===== src/rtl/seg_pkg.sv =====
// Shared constants for the 7-segment display path: active-low hex patterns,
// blank pattern and segment bit positions ([6]=a ... [0]=g).
package seg_pkg;

  typedef logic [6:0] seg_t;

  localparam int unsigned SEG_A = 6;
  localparam int unsigned SEG_B = 5;
  localparam int unsigned SEG_C = 4;
  localparam int unsigned SEG_D = 3;
  localparam int unsigned SEG_E = 2;
  localparam int unsigned SEG_F = 1;
  localparam int unsigned SEG_G = 0;

  localparam seg_t SEG_BLANK = 7'h7F;

  // Index = nibble value; bit order a..g, 0 = segment lit.
  localparam seg_t SEG_HEX [16] = '{
    7'b0000001, 7'b1001111, 7'b0010010, 7'b0000110,
    7'b1001100, 7'b0100100, 7'b0100000, 7'b0001111,
    7'b0000000, 7'b0000100, 7'b0001000, 7'b1100000,
    7'b0110001, 7'b1000010, 7'b0110000, 7'b0111000
  };

endpackage


===== src/rtl/hex7seg.sv =====
// Combinational 4-bit to active-low 7-segment decoder.
module hex7seg
  import seg_pkg::*;
(
  input  logic [3:0] nibble,
  output logic [6:0] seg_n
);

  always_comb begin
    seg_n = SEG_HEX[nibble];
  end

endmodule


===== src/rtl/seg_scan_driver.sv =====
// Time-multiplexed common-anode 7-segment driver with double-buffered,
// frame-aligned updates. Define SEG_SCAN_LEADZERO_EN for leading-zero blanking.
module seg_scan_driver
  import seg_pkg::*;
#(
  parameter int unsigned NDIG     = 8,
  parameter int unsigned TICK_DIV = 1000
) (
  input  logic              clk,
  input  logic              rst,
  input  logic              load_valid,
  output logic              load_ready,
  input  logic [4*NDIG-1:0] load_data,
  input  logic [NDIG-1:0]   blank_mask,
  output logic [NDIG-1:0]   dig_en_n,
  output logic [6:0]        seg_n
);

  localparam int unsigned PW = $clog2(TICK_DIV);
  localparam int unsigned IW = $clog2(NDIG);

  logic [PW-1:0]     pre;
  logic [IW-1:0]     idx;
  logic [4*NDIG-1:0] disp;
  logic [4*NDIG-1:0] pending;
  logic              pend_full;
  logic              tick;
  logic              frame_end;
  logic              accept;
  logic [3:0]        nib;
  logic [6:0]        hex_seg;
  logic [NDIG-1:0]   lz;
  logic [NDIG-1:0]   blank_eff;
  logic [NDIG-1:0]   onehot;

  assign tick       = (pre == PW'(TICK_DIV - 1));
  assign frame_end  = tick && (idx == IW'(NDIG - 1));
  assign load_ready = !pend_full;
  assign accept     = load_valid && load_ready;

  always_ff @(posedge clk or posedge rst) begin
    if (rst) begin
      pre <= '0;
    end else if (tick) begin
      pre <= '0;
    end else begin
      pre <= pre + 1'b1;
    end
  end

  always_ff @(posedge clk or posedge rst) begin
    if (rst) begin
      idx <= '0;
    end else if (tick) begin
      idx <= (idx == IW'(NDIG - 1)) ? '0 : idx + 1'b1;
    end
  end

  // Transfer and accept are exclusive: ready is low whenever a transfer can happen.
  always_ff @(posedge clk or posedge rst) begin
    if (rst) begin
      disp      <= '0;
      pending   <= '0;
      pend_full <= 1'b0;
    end else if (frame_end && pend_full) begin
      disp      <= pending;
      pend_full <= 1'b0;
    end else if (accept) begin
      pending   <= load_data;
      pend_full <= 1'b1;
    end
  end

`ifdef SEG_SCAN_LEADZERO_EN
  logic run_zero;

  // Digit k>0 blanks when it and every more significant nibble are zero.
  always_comb begin
    lz       = '0;
    run_zero = 1'b1;
    for (int unsigned k = NDIG - 1; k >= 1; k--) begin
      run_zero = run_zero && (disp[4*k +: 4] == 4'h0);
      lz[k]    = run_zero;
    end
  end
`else
  always_comb begin
    lz = '0;
  end
`endif

  assign blank_eff = blank_mask | lz;
  assign onehot    = {{(NDIG-1){1'b0}}, 1'b1} << idx;
  assign nib       = disp[{idx, 2'b00} +: 4];

  hex7seg u_hex (
    .nibble (nib),
    .seg_n  (hex_seg)
  );

  always_ff @(posedge clk or posedge rst) begin
    if (rst) begin
      dig_en_n <= '1;
      seg_n    <= SEG_BLANK;
    end else if (blank_eff[idx]) begin
      dig_en_n <= '1;
      seg_n    <= SEG_BLANK;
    end else begin
      dig_en_n <= ~onehot;
      seg_n    <= hex_seg;
    end
  end

endmodule


===== config.mk =====
export PLATFORM = asap7
export DESIGN_NAME = seg_scan_driver
export DESIGN_NICKNAME = d
export VERILOG_FILES = /design/src/rtl/seg_pkg.sv /design/src/rtl/hex7seg.sv /design/src/rtl/seg_scan_driver.sv
export SDC_FILE = /design/constraint.sdc
export NUM_CORES = 1
export LEC_CHECK = 0
export ABC_AREA = 1
export BUFFER_PORTS_ARGS = -buffer_cell BUFx4_ASAP7_75t_R
export CORE_AREA = 1 1 15.3 18.3
export CORNER = TC
export CTS_BUF_LIST = BUFx8_ASAP7_75t_R
export DETAILED_ROUTE_END_ITERATION = 12
export DIE_AREA = 0 0 16.3 19.3
export PLACE_DENSITY_LB_ADDON = 0.12
export SYNTH_ARGS = -nofsm -noshare
export SYNTH_HDL_FRONTEND = slang
export SYNTH_SLANG_ARGS = --single-unit

===== constraint.sdc =====
# times in ps, capacitances in fF
create_clock -name clk -period 600 [get_ports clk]
set_input_delay 90 -clock clk [delete_from_list [all_inputs] [get_ports clk]]
set_output_delay 90 -clock clk [all_outputs]
set_load 2 [all_outputs]

==> flow_metrics.tcl, run 1 <==
set metrics [dict create \
    outcome "complete, no violations" \
    maxSlewViolCount 0 \
    rows 63 \
    drc 0 \
    synthDistinctLibCells 30 \
    layout.cells.non_filler 750 \
    crit_buf_inv 3 \
    routabilityCongestion 0.512 \
    syn_area_per_cell_um2 0.150 \
    wl_per_cell_um 1.75 \
    crit_path_start "pre[5]" \
    syn_area_um2 71.8 \
    synth-xor-area-share_pct 2.01 \
    hold_class "reg -> reg" \
    die-height_um 19.3 \
    clock-sinks 93 \
    p_leak_nw 67.7 \
    worstMarginPinSlew_ps 208 \
    ys_seq_area_share_pct 49.1 \
    path_cells "INVx1 -> AND3x1 -> AND4x1 -> AND2x2 -> INVx2 -> NOR2x2 -> INVx3 -> OAI21x1" \
    finalClockSkew_ps 4.02 \
    drt_first_pass_iters 4 \
    drv_cap 0 \
    dr_total_vias 4372 \
    nNetsFinal 662 \
    ir_drop_mv 1.42 \
    grt_max_degree 63 \
    vias_per_cell 5.83 \
    max_stage_delay_ps 77 \
    nFillCells 1202 \
    endpoint_kind "flop" \
    synth_compound_area_share_pct 23.6 \
    drtIter0Drc 78 \
    crit_path_top_delay_cell "AND2x2" \
    crit_family "simple AND/OR/NAND/NOR gates" \
    setup_violations 0 \
    totalPowerFinal_mw 0.281 \
    relSlewSlack_pct 35.1 \
    hold_viol 0 \
    rsz0062_at_grt "false" \
    ys_ff_latch 93 \
    cts_setup_buffers 0 \
    io_buffers 58 \
    crit_required_ps 634 \
    initial_core_util_pct 29.6 \
    gr-usage-all-layers_pct 5.43 \
    cts_max_path_buffers 2 \
    utilization_pct 35.2 \
    synth_warnings 1 \
    synth_cells 479 \
    synth-simple-area-share_pct 17.4 \
    cts_resized 0 \
    p_per_area_mw_per_mm2 3290 \
    path_clk_slew_ps 18 \
    die_area_um2 315 \
    dp.final_hpwl_um 954 \
    clkLatencyLatePin_ps 56 \
    synth_comb_area_leader "compound AO/OA/AOI/OAI gates" \
    timing.hold.ws_ps 55.1 \
    cts_tree "done" \
    setup_tns_ps 0 \
    reg2reg_from "pre[5]" \
    drtAntennaViolNets 0 \
    drive_above_1_share_pct 19.2 \
    core_um2 242 \
    synth-adder-area-share_pct 0 \
    fmax_mhz 2530 \
    holdBufCountCts 0 \
    insertedDiodeCount 0 \
    grt_pass1_vias 4384 \
    finalCritPeriodShare_pct 65.9 \
    placed_cells 734 \
    crit_type "reg -> reg" \
    fin_crit_ps 395 \
    overflow 0 \
    die_width_um 16.3 \
    worst_ep_arrival_time_ps 429 \
    root_buffer "BUFx8" \
    synthToLayoutAreaGrowth_pct 18.8 \
    io-pin-count 59 \
    grt_pass1_wl_um 2190 \
    cp-start-kind "flop" \
    path_max_fanout 35 \
    hold_start "pending[14]" \
    h-tree-depth 3 \
    drt-total-wl_um 1310 \
    cts_inserted_buffers 9 \
]
## sequential cells by signal, indices dropped and copies added (netlist names)
name / flops
pend_full: 1
pending: 32
pre: 10
idx: 3
dig_en_n: 8
seg_n: 7
disp: 32
## worst reg2reg max path, stage by stage (launching register included)
cell	delay (ps)
DFFASRHQNx1	64
INVx1	22
AND3x1	28
AND4x1	32
AND2x2	78
INVx2	44
NOR2x2	24
INVx3	44
OAI21x1	39
## area by class of cell
type	instances	area, um2	share of cell area (%)
sequential	93	35.3	41.3
clock inverter	5	0.408	0.479
tie	93	4.07	4.77
clock buffer	11	1.92	2.26
tap	126	3.67	4.31
multi-input combinational	303	30.9	36.2
timing repair buffer	62	6.33	7.42
inverter	57	2.73	3.20
## kinds of logic (layout without fill, tap and decap cells)
family / after synthesis / count (layout)
DFF: 93 / 93
xor gates and xnor gates: 9 / 9
and+or+nand+nor: 132 / 132
AOI/OAI and AO/OA: 162 / 162
buffers and inverters: 82 / 135
other: 1 / 93
## power breakdown
part	internal [mW]	switching, mW
registers	0.130	0.000211
clock network	0.0660	0.0655
logic	0.00823	0.0108
## per-stage QoR
step	setup WS (ps)	cell area, um2
floorplan	131	75.8
global placement	205	83.0
detailed placement	204	83.0
CTS	203	85.3
global route	187	85.3
finish	205	85.3
## path summary, 6_finish.rpt
kind	end	slack, ps	depth (start not counted)
worst min register to register	disp[14]	55	1
worst max register to register	disp[2]	205	8
min in group asynchronous	pending[28]	61	2
max in group asynchronous	disp[2]	384	3
worst max-delay path	disp[2]	205	8
worst min-delay path	disp[14]	55	1
## layout by cell type (no fill, tap or decap), types with 2 or more instances in the layout
cell type	n
NOR2x2	9
AOI21x1	24
XOR2x2	8
BUFx3	3
NAND2x2	5
NOR2x1	68
OA21x2	2
DFFASRHQNx1	93
AND3x1	5
INVx2	5
INVx3	6
AO221x1	2
TIEHIx1	93
INVx1	48
BUFx8	11
INVx5	3
NAND2x1	33
AO21x1	68
AO22x1	2
AND2x2	4
OR2x2	4
BUFx4	58
OAI21x1	64
## routing by layer
metal | wire length (um) | up-vias | GRT usage (%)
M7 | 0 | - | 0
M6 | 0 | 0 | 0
M5 | 49 | 0 | 2.12
M4 | 67 | 36 | 1.46
M3 | 642 | 135 | 10.6
M2 | 555 | 2476 | 12.4
M1 | - | 1725 | -
## synthesized netlist by cell type
cell	count	area [um2]
DFFASRHQNx1	93	35.3
AO21x1	68	5.95
NOR2x1	68	5.95
OAI21x1	64	7.46
INVx1	49	2.14
NAND2x1	33	2.89
AOI21x1	24	2.80
BUFx2	10	0.729
NOR2x2	9	1.31
BUFx6f	8	1.17
XOR2x2	8	1.28
AND3x1	5	0.437
NAND2x2	5	0.729
AND2x2	4	0.350
BUFx3	4	0.350
INVx2	4	0.233
OR2x2	4	0.350
INVx3	3	0.219
AO221x1	2	0.292
AO22x1	2	0.262
BUFx12f	2	0.525
OA21x2	2	0.204
AND4x1	1	0.102
AND5x1	1	0.117
BUFx4f	1	0.117
INVx5	1	0.102
NOR3x1	1	0.160
OR4x1	1	0.102
TIEHIx1	1	0.0437
XNOR2x2	1	0.160
No activity file was read; power rests on OpenSTA's default activity.
==> run 2, diff against run 1 <==
==> constraint.sdc (replaced) <==
# times in ps, capacitances in fF
create_clock -name clk -period 380 [get_ports clk]
set_input_delay 57 -clock clk [delete_from_list [all_inputs] [get_ports clk]]
set_output_delay 57 -clock clk [all_outputs]
set_load 2 [all_outputs]
==> run 2 against run 1 <==
First-iteration DRC count rose by 14%. Largest power group unchanged. Final area rose by 0.58%. Die area did not move. Clock skew fell by 0.43 ps. Via count rose by 0.30%. Sequential share of layout area fell by 0.24 points. Worst setup slack got worse by 150 ps. Register-to-register slack got worse by 150 ps.
==> flow_metrics.tcl, run 2 (synthesis results as in run 1) <==
set metrics [dict create \
    outcome "complete, no violations" \
    h-tree-depth 3 \
    hold_class "in -> reg" \
    p_leak_nw 68.8 \
    drt_first_pass_iters 2 \
    worstMarginPinSlew_ps 123 \
    drtAntennaViolNets 0 \
    r2r_cells 8 \
    cp-start-kind "flop" \
    drt-total-wl_um 1320 \
    p_sw_mw 0.121 \
    grt_pass1_vias 4368 \
    crit_type "reg -> reg" \
    cts_tree "done" \
    overflow 0 \
    io-pin-count 59 \
    nNetsFinal 667 \
    cts_max_path_buffers 2 \
    initial_core_util_pct 29.6 \
    cts_setup_buffers 0 \
    drive_above_1_share_pct 19.9 \
    insertedDiodeCount 0 \
    hold_viol 0 \
    crit_required_ps 419 \
    p_sw_share_pct 27.3 \
    dr_wl_m4_um 72 \
    placed_cells 739 \
    grt_pass1_wl_um 2190 \
    hold_start "load_data[16]" \
    final_cell_mix "DFFASRHQNx1 (93), TIEHIx1 (93), NOR2x1 (68), AO21x1 (68), OAI21x1 (64)" \
    m3_length_um 664 \
    die-height_um 19.3 \
    vias_per_cell 5.81 \
    cts_resized 0 \
    io_buffers 58 \
    gr-usage-all-layers_pct 5.49 \
    clock-sinks 93 \
    ir_drop_mv 2.25 \
    relSlewSlack_pct 61.5 \
    reg2reg_from "idx[1]" \
    endpoint_kind "flop" \
    fin_crit_ps 324 \
    rsz0062_at_grt "false" \
    core_um2 242 \
    clkPwrFrac_pct 46.8 \
    grt_max_degree 66 \
    r2r-end "seg_n[4]" \
    setup_violations 0 \
    drv_cap 0 \
    cts_inserted_buffers 9 \
    maxSlewViolCount 0 \
    nFillCells 1212 \
    dpl-instance-area_um2 83.5 \
    multi_input_comb_area_um2 30.9 \
    p_per_area_mw_per_mm2 5180 \
    wl_per_cell_um 1.75 \
    internal_power_mw 0.323 \
    worst_ep_arrival_time_ps 363 \
    fin_area_um2 85.8 \
    holdBufCountCts 0 \
    path_max_fanout 13 \
    drc 0 \
    finalClockSkew_ps 3.59 \
    routabilityCongestion 0.534 \
    path_clk_slew_ps 19 \
    seqCellArea_um2 35.3 \
    root_buffer "BUFx8" \
    die_width_um 16.3 \
    hold_depth 2 \
    drtIter0Drc 89 \
    rrSetupSlack_ps 56 \
    layout.cells.non_filler 755 \
    setup_tns_ps 0 \
    drt-m2-wl_um 537 \
    dr_total_vias 4385 \
    holdPathEnd "pending[16]" \
    synthToLayoutAreaGrowth_pct 19.5 \
    clkLatencyLatePin_ps 56 \
    reg_top3 "disp x32, pending x32, pre x10" \
    dp.final_hpwl_um 969 \
    seqPwrFrac_pct 46.3 \
    power_frac_comb_pct 6.9 \
    die_area_um2 315 \
    rows 63 \
    finalCritPeriodShare_pct 85.2 \
    fmax_mhz 3090 \
]
==> run 2: cell count changes in the layout (fill, tap and decap cells not counted), sizes merged <==
cell	delta
BUF	+5
==> run 2: critical path, stage by stage (launching register included) <==
cell and delay (ps):
DFFASRHQNx1 96, INVx3 51, OAI21x1 22, AOI21x1 21, NOR2x2 33, NAND2x2 29
NAND2x1 17, NAND2x1 13, AO21x1 20
==> run 2: metrics by stage <==
| step | power, mW | hold WS, ps | worst slack [ps] | utilization [%] |
|---|---|---|---|---|
| floorplan | 0.226 | 50.9 | 97.6 | - |
| global placement | 0.242 | 52.7 | 62.8 | 34.4 |
| detailed placement | 0.242 | 52.6 | 58.7 | 34.4 |
| CTS | 0.451 | 24.4 | 56.1 | 35.4 |
| global route | 0.462 | 22.1 | 41.3 | 35.4 |
| finish | 0.444 | 26.8 | 56.2 | 35.4 |
==> run 2: cell type report <==
cell class                      instances  share of cell area, %
Sequential cell                        93                   41.1
Multi-Input combinational cell        303                   36.0
Timing Repair Buffer                   67                   7.95
Tie cell                               93                   4.74
Tap cell                              126                   4.28
Inverter                               57                   3.18
Clock buffer                           11                   2.24
Clock inverter                          5                  0.476
==> run 2: worst max-delay path by stage <==
stage	start	to	slack [ps]	cells past startpoint
CTS	idx[1]	seg_n[0]	56	7
global route	idx[1]	seg_n[1]	41	7
floorplan	pre[5]	disp[0]	98	9
finish	idx[1]	seg_n[4]	56	8
detailed placement	idx[1]	seg_n[0]	59	7
global placement	idx[0]	seg_n[0]	63	9
==> run 2: per-layer routing <==
layer  part of all wire, %  track usage [%]
M7                       0                0
M6                       0                0
M5                     3.5             2.01
M4                     5.5             1.68
M3                      50             11.0
M2                      41             12.2
==> run 2: power by group through the flow <==
stage | Sequential, mW | Clock (mW) | Combinational, mW
3_5_place_dp | 0.211 | 0 | 0.0308
3_3_place_gp | 0.211 | 0 | 0.0306
5_1_grt | 0.205 | 0.223 | 0.0330
4_1_cts | 0.206 | 0.214 | 0.0308
6_report | 0.206 | 0.208 | 0.0306
2_1_floorplan | 0.212 | 0 | 0.0146
==> run 3, diff against run 2 <==
--- a/config.mk
+++ b/config.mk
@@ -7,12 +7,14 @@
 export LEC_CHECK = 0
 export ABC_AREA = 1
 export BUFFER_PORTS_ARGS = -buffer_cell BUFx4_ASAP7_75t_R
-export CORE_AREA = 1 1 15.3 18.3
+export CORE_AREA = 1 1 16 19.2
 export CORNER = TC
 export CTS_BUF_LIST = BUFx8_ASAP7_75t_R
 export DETAILED_ROUTE_END_ITERATION = 12
-export DIE_AREA = 0 0 16.3 19.3
+export DIE_AREA = 0 0 17 20.2
 export PLACE_DENSITY_LB_ADDON = 0.12
 export SYNTH_ARGS = -nofsm -noshare
 export SYNTH_HDL_FRONTEND = slang
+export SYNTH_HIERARCHICAL = 1
+export SYNTH_MINIMUM_KEEP_SIZE = 0
 export SYNTH_SLANG_ARGS = --single-unit
==> run 3 against run 2 <==
First-iteration DRC count is 27% lower. Final area is 7.7% higher. Non-clock buffer count is 3 higher. Count of clock-buffer cells in the layout is 2 lower. Sequential cell count stayed put. Final cell count is 7.7% higher. Synthesized cell count is 12% higher. Global-route usage hardly changed. Via count is 7.8% higher.
==> flow_metrics.tcl, run 3 <==
set metrics [dict create \
    outcome "complete, no violations" \
    grt_use_m4_pct 1.86 \
    ys_top_cells_by_count "INVx1 (100), DFFASRHQNx1 (93), OAI21x1 (52)" \
    cp-start-kind "flop" \
    fin_area_um2 92.4 \
    drtAntennaViolNets 0 \
    use_m2_pct 12.9 \
    die_area_um2 343 \
    seqPwrFrac_pct 44.3 \
    path_max_fanout 12 \
    drt_first_pass_iters 3 \
    cts_tree "done" \
    p_sw_share_pct 30.4 \
    clock-sinks 93 \
    cts_inserted_buffers 9 \
    hold_viol 0 \
    io_buffers 58 \
    grt_busiest_layer "M2" \
    syn_area_um2 79.3 \
    async_reset_ff_share_pct 100 \
    syn_area_per_cell_um2 0.148 \
    yosys_most_used_dff "DFFASRHQNx1" \
    drc 0 \
    initial_core_util_pct 29.3 \
    fin_crit_ps 359 \
    wl_per_cell_um 1.78 \
    internal_power_mw 0.273 \
    h-tree-depth 3 \
    grt_pass1_vias 4765 \
    dr_total_vias 4729 \
    clkLatencyLatePin_ps 57 \
    gr-usage-m3_pct 10.7 \
    relSlewSlack_pct 56.0 \
    final_common_cell "INVx1" \
    ys_seq_area_share_pct 44.5 \
    final_cell_mix "INVx1 (102), DFFASRHQNx1 (93), TIEHIx1 (93), BUFx4 (58), OAI21x1 (52)" \
    worstMarginPinSlew_ps 141 \
    grt_pass1_wl_um 2420 \
    ys_ff_latch 93 \
    io-pin-count 59 \
    routabilityCongestion 0.552 \
    synth_area_leader_cell "DFFASRHQNx1" \
    endpoint_kind "flop" \
    crit_required_ps 414 \
    maxSlewViolCount 0 \
    max_stage_delay_ps 81 \
    nNetsFinal 717 \
    fmax_mhz 2780 \
    p_sw_mw 0.119 \
    dpl-instance-area_um2 90.2 \
    worst_ep_arrival_time_ps 394 \
    rsz0062_at_grt "false" \
    root_buffer "BUFx8" \
    finalCritPeriodShare_pct 94.6 \
    clkPwrFrac_pct 47.5 \
    synth_warnings 33 \
    cts_max_path_buffers 2 \
    crit_path_top_delay_cell "DFFASRHQNx1" \
    grt_max_degree 35 \
    core_um2 271 \
    finalClockSkew_ps 4.03 \
    hold_class "in -> async" \
    reg_top3 "disp x32, pending x32, pre x10" \
    setup_tns_ps 0 \
    drt-total-wl_um 1450 \
    vias_per_cell 5.82 \
    yosysMostFrequentCell "INVx1" \
    crit_type "reg -> reg" \
    rows 67 \
    post-place-ws_ps 14.7 \
    ir_drop_mv 1.69 \
    die_width_um 17 \
    synth_cells 536 \
    p_per_area_mw_per_mm2 4250 \
    synthToLayoutAreaGrowth_pct 16.6 \
    insertedDiodeCount 0 \
    gr-usage-all-layers_pct 5.54 \
    path_clk_slew_ps 18 \
    drtIter0Drc 65 \
    synth_area_leaders "DFFASRHQNx1 (44%), OAI21x1 (7.7%), NAND3x1 (7.3%)" \
    path_cells "INVx1 -> NOR2x1 -> BUFx3 -> AOI22x1 -> AO21x1 -> NAND2x1 -> INVx3 -> XOR2x1 -> NOR2x2 -> INVx1 -> OAI21x1" \
    cpMostUsedCell "INVx1" \
    drive_above_1_share_pct 21.5 \
    cts_setup_buffers 0 \
    setup_violations 0 \
    synthDistinctLibCells 34 \
    synth.top_cell.area_share_pct 44.5 \
    die-height_um 20.2 \
    power_frac_comb_pct 8.2 \
    drv_cap 0 \
    setup_slack_ps 20.6 \
    dp.final_hpwl_um 1080 \
    overflow 0 \
    p_leak_nw 70.0 \
]
-- run 3: cell types whose count changed in the layout (fill, tap and decap cells not counted), moves of 7 or more --
cell     previous run  this run
AOI22x1             0        16
AND3x1              5        36
NAND3x1             0        36
NOR2x1             68        26
NAND2x2             5        33
INVx1              48       102
OAI21x1            64        52
NAND2x1            33        26
AOI21x1            24         4
AO21x1             68        46
-- run 3: area by class of cell --
type                            count  area [um2]
Fill cell                        1333         178
Timing Repair Buffer               70        7.26
Multi-Input combinational cell    300        34.9
Tap cell                          134        3.91
Sequential cell                    93        35.3
Clock buffer                        9        1.57
Tie cell                           93        4.07
Clock inverter                      7       0.423
Inverter                          107        5.03
-- run 3: power by group through the flow --
| stage | clock network (mW) | logic, mW | registers [mW] |
|---|---|---|---|
| after detailed placement | 0 | 0.0324 | 0.179 |
| after global routing | 0.201 | 0.0347 | 0.174 |
| after global placement | 0 | 0.0323 | 0.179 |
| final | 0.186 | 0.0321 | 0.174 |
| after floorplan | 0 | 0.0160 | 0.179 |
| after CTS | 0.193 | 0.0324 | 0.174 |
-- run 3: routing by layer --
layer / share of wire, % / vias up / wire (um)
M7: 0 / - / 0
M6: 0 / 0 / 0
M5: 2.7 / 0 / 39
M4: 5.3 / 33 / 77
M3: 50 / 133 / 718
M2: 42 / 2702 / 610
M1: - / 1861 / -
-- run 3: critical path, delay by kind of cell (launching register included) --
| family | cells | cell delay [ps] |
|---|---|---|
| AO/OA/AOI/OAI | 3 | 50 |
| buffers and inverters | 4 | 100 |
| flip-flops | 1 | 81 |
| AND/OR/NAND/NOR | 3 | 64 |
| XOR/XNOR | 1 | 34 |
-- run 3: path summary, 6_finish.rpt --
path                          startpoint           to  slack [ps]  depth (start not counted)
min reg2reg                       pre[0]       pre[0]          59                          0
max                               idx[1]     seg_n[1]          21                         11
max in group asynchronous            rst  pending[17]         246                          3
min in group clk           load_data[30]  pending[30]          38                          3
max reg2reg                       idx[1]     seg_n[1]          21                         11
min                                  rst     disp[13]          28                          2
-- run 3: what timing repair did --
item,CTS,global route
hold buffers,0,0
setup endpoints to repair,0,3
gates resized for setup,0,4
-- run 3: logic make-up after synthesis --
kind of cell / share of synthesized area, %
AOI/OAI and AO/OA: 16.6
xor gates and xnor gates: 1.43
buffers and inverters: 11.8
DFF: 44.5
other: 0.0552
and+or+nand+nor: 25.7
-- run 3: stage by stage --
| step | hold slack, ps | power (mW) | util (%) | cells |
|---|---|---|---|---|
| floorplan | 54.9 | 0.195 | - | 628 |
| global placement | 56.0 | 0.211 | 33.3 | 797 |
| detailed placement | 56.6 | 0.211 | 33.3 | 797 |
| CTS | 29.6 | 0.400 | 34.1 | 813 |
| global route | 27.2 | 0.410 | 34.2 | 813 |
| finish | 28.1 | 0.393 | 34.2 | 813 |
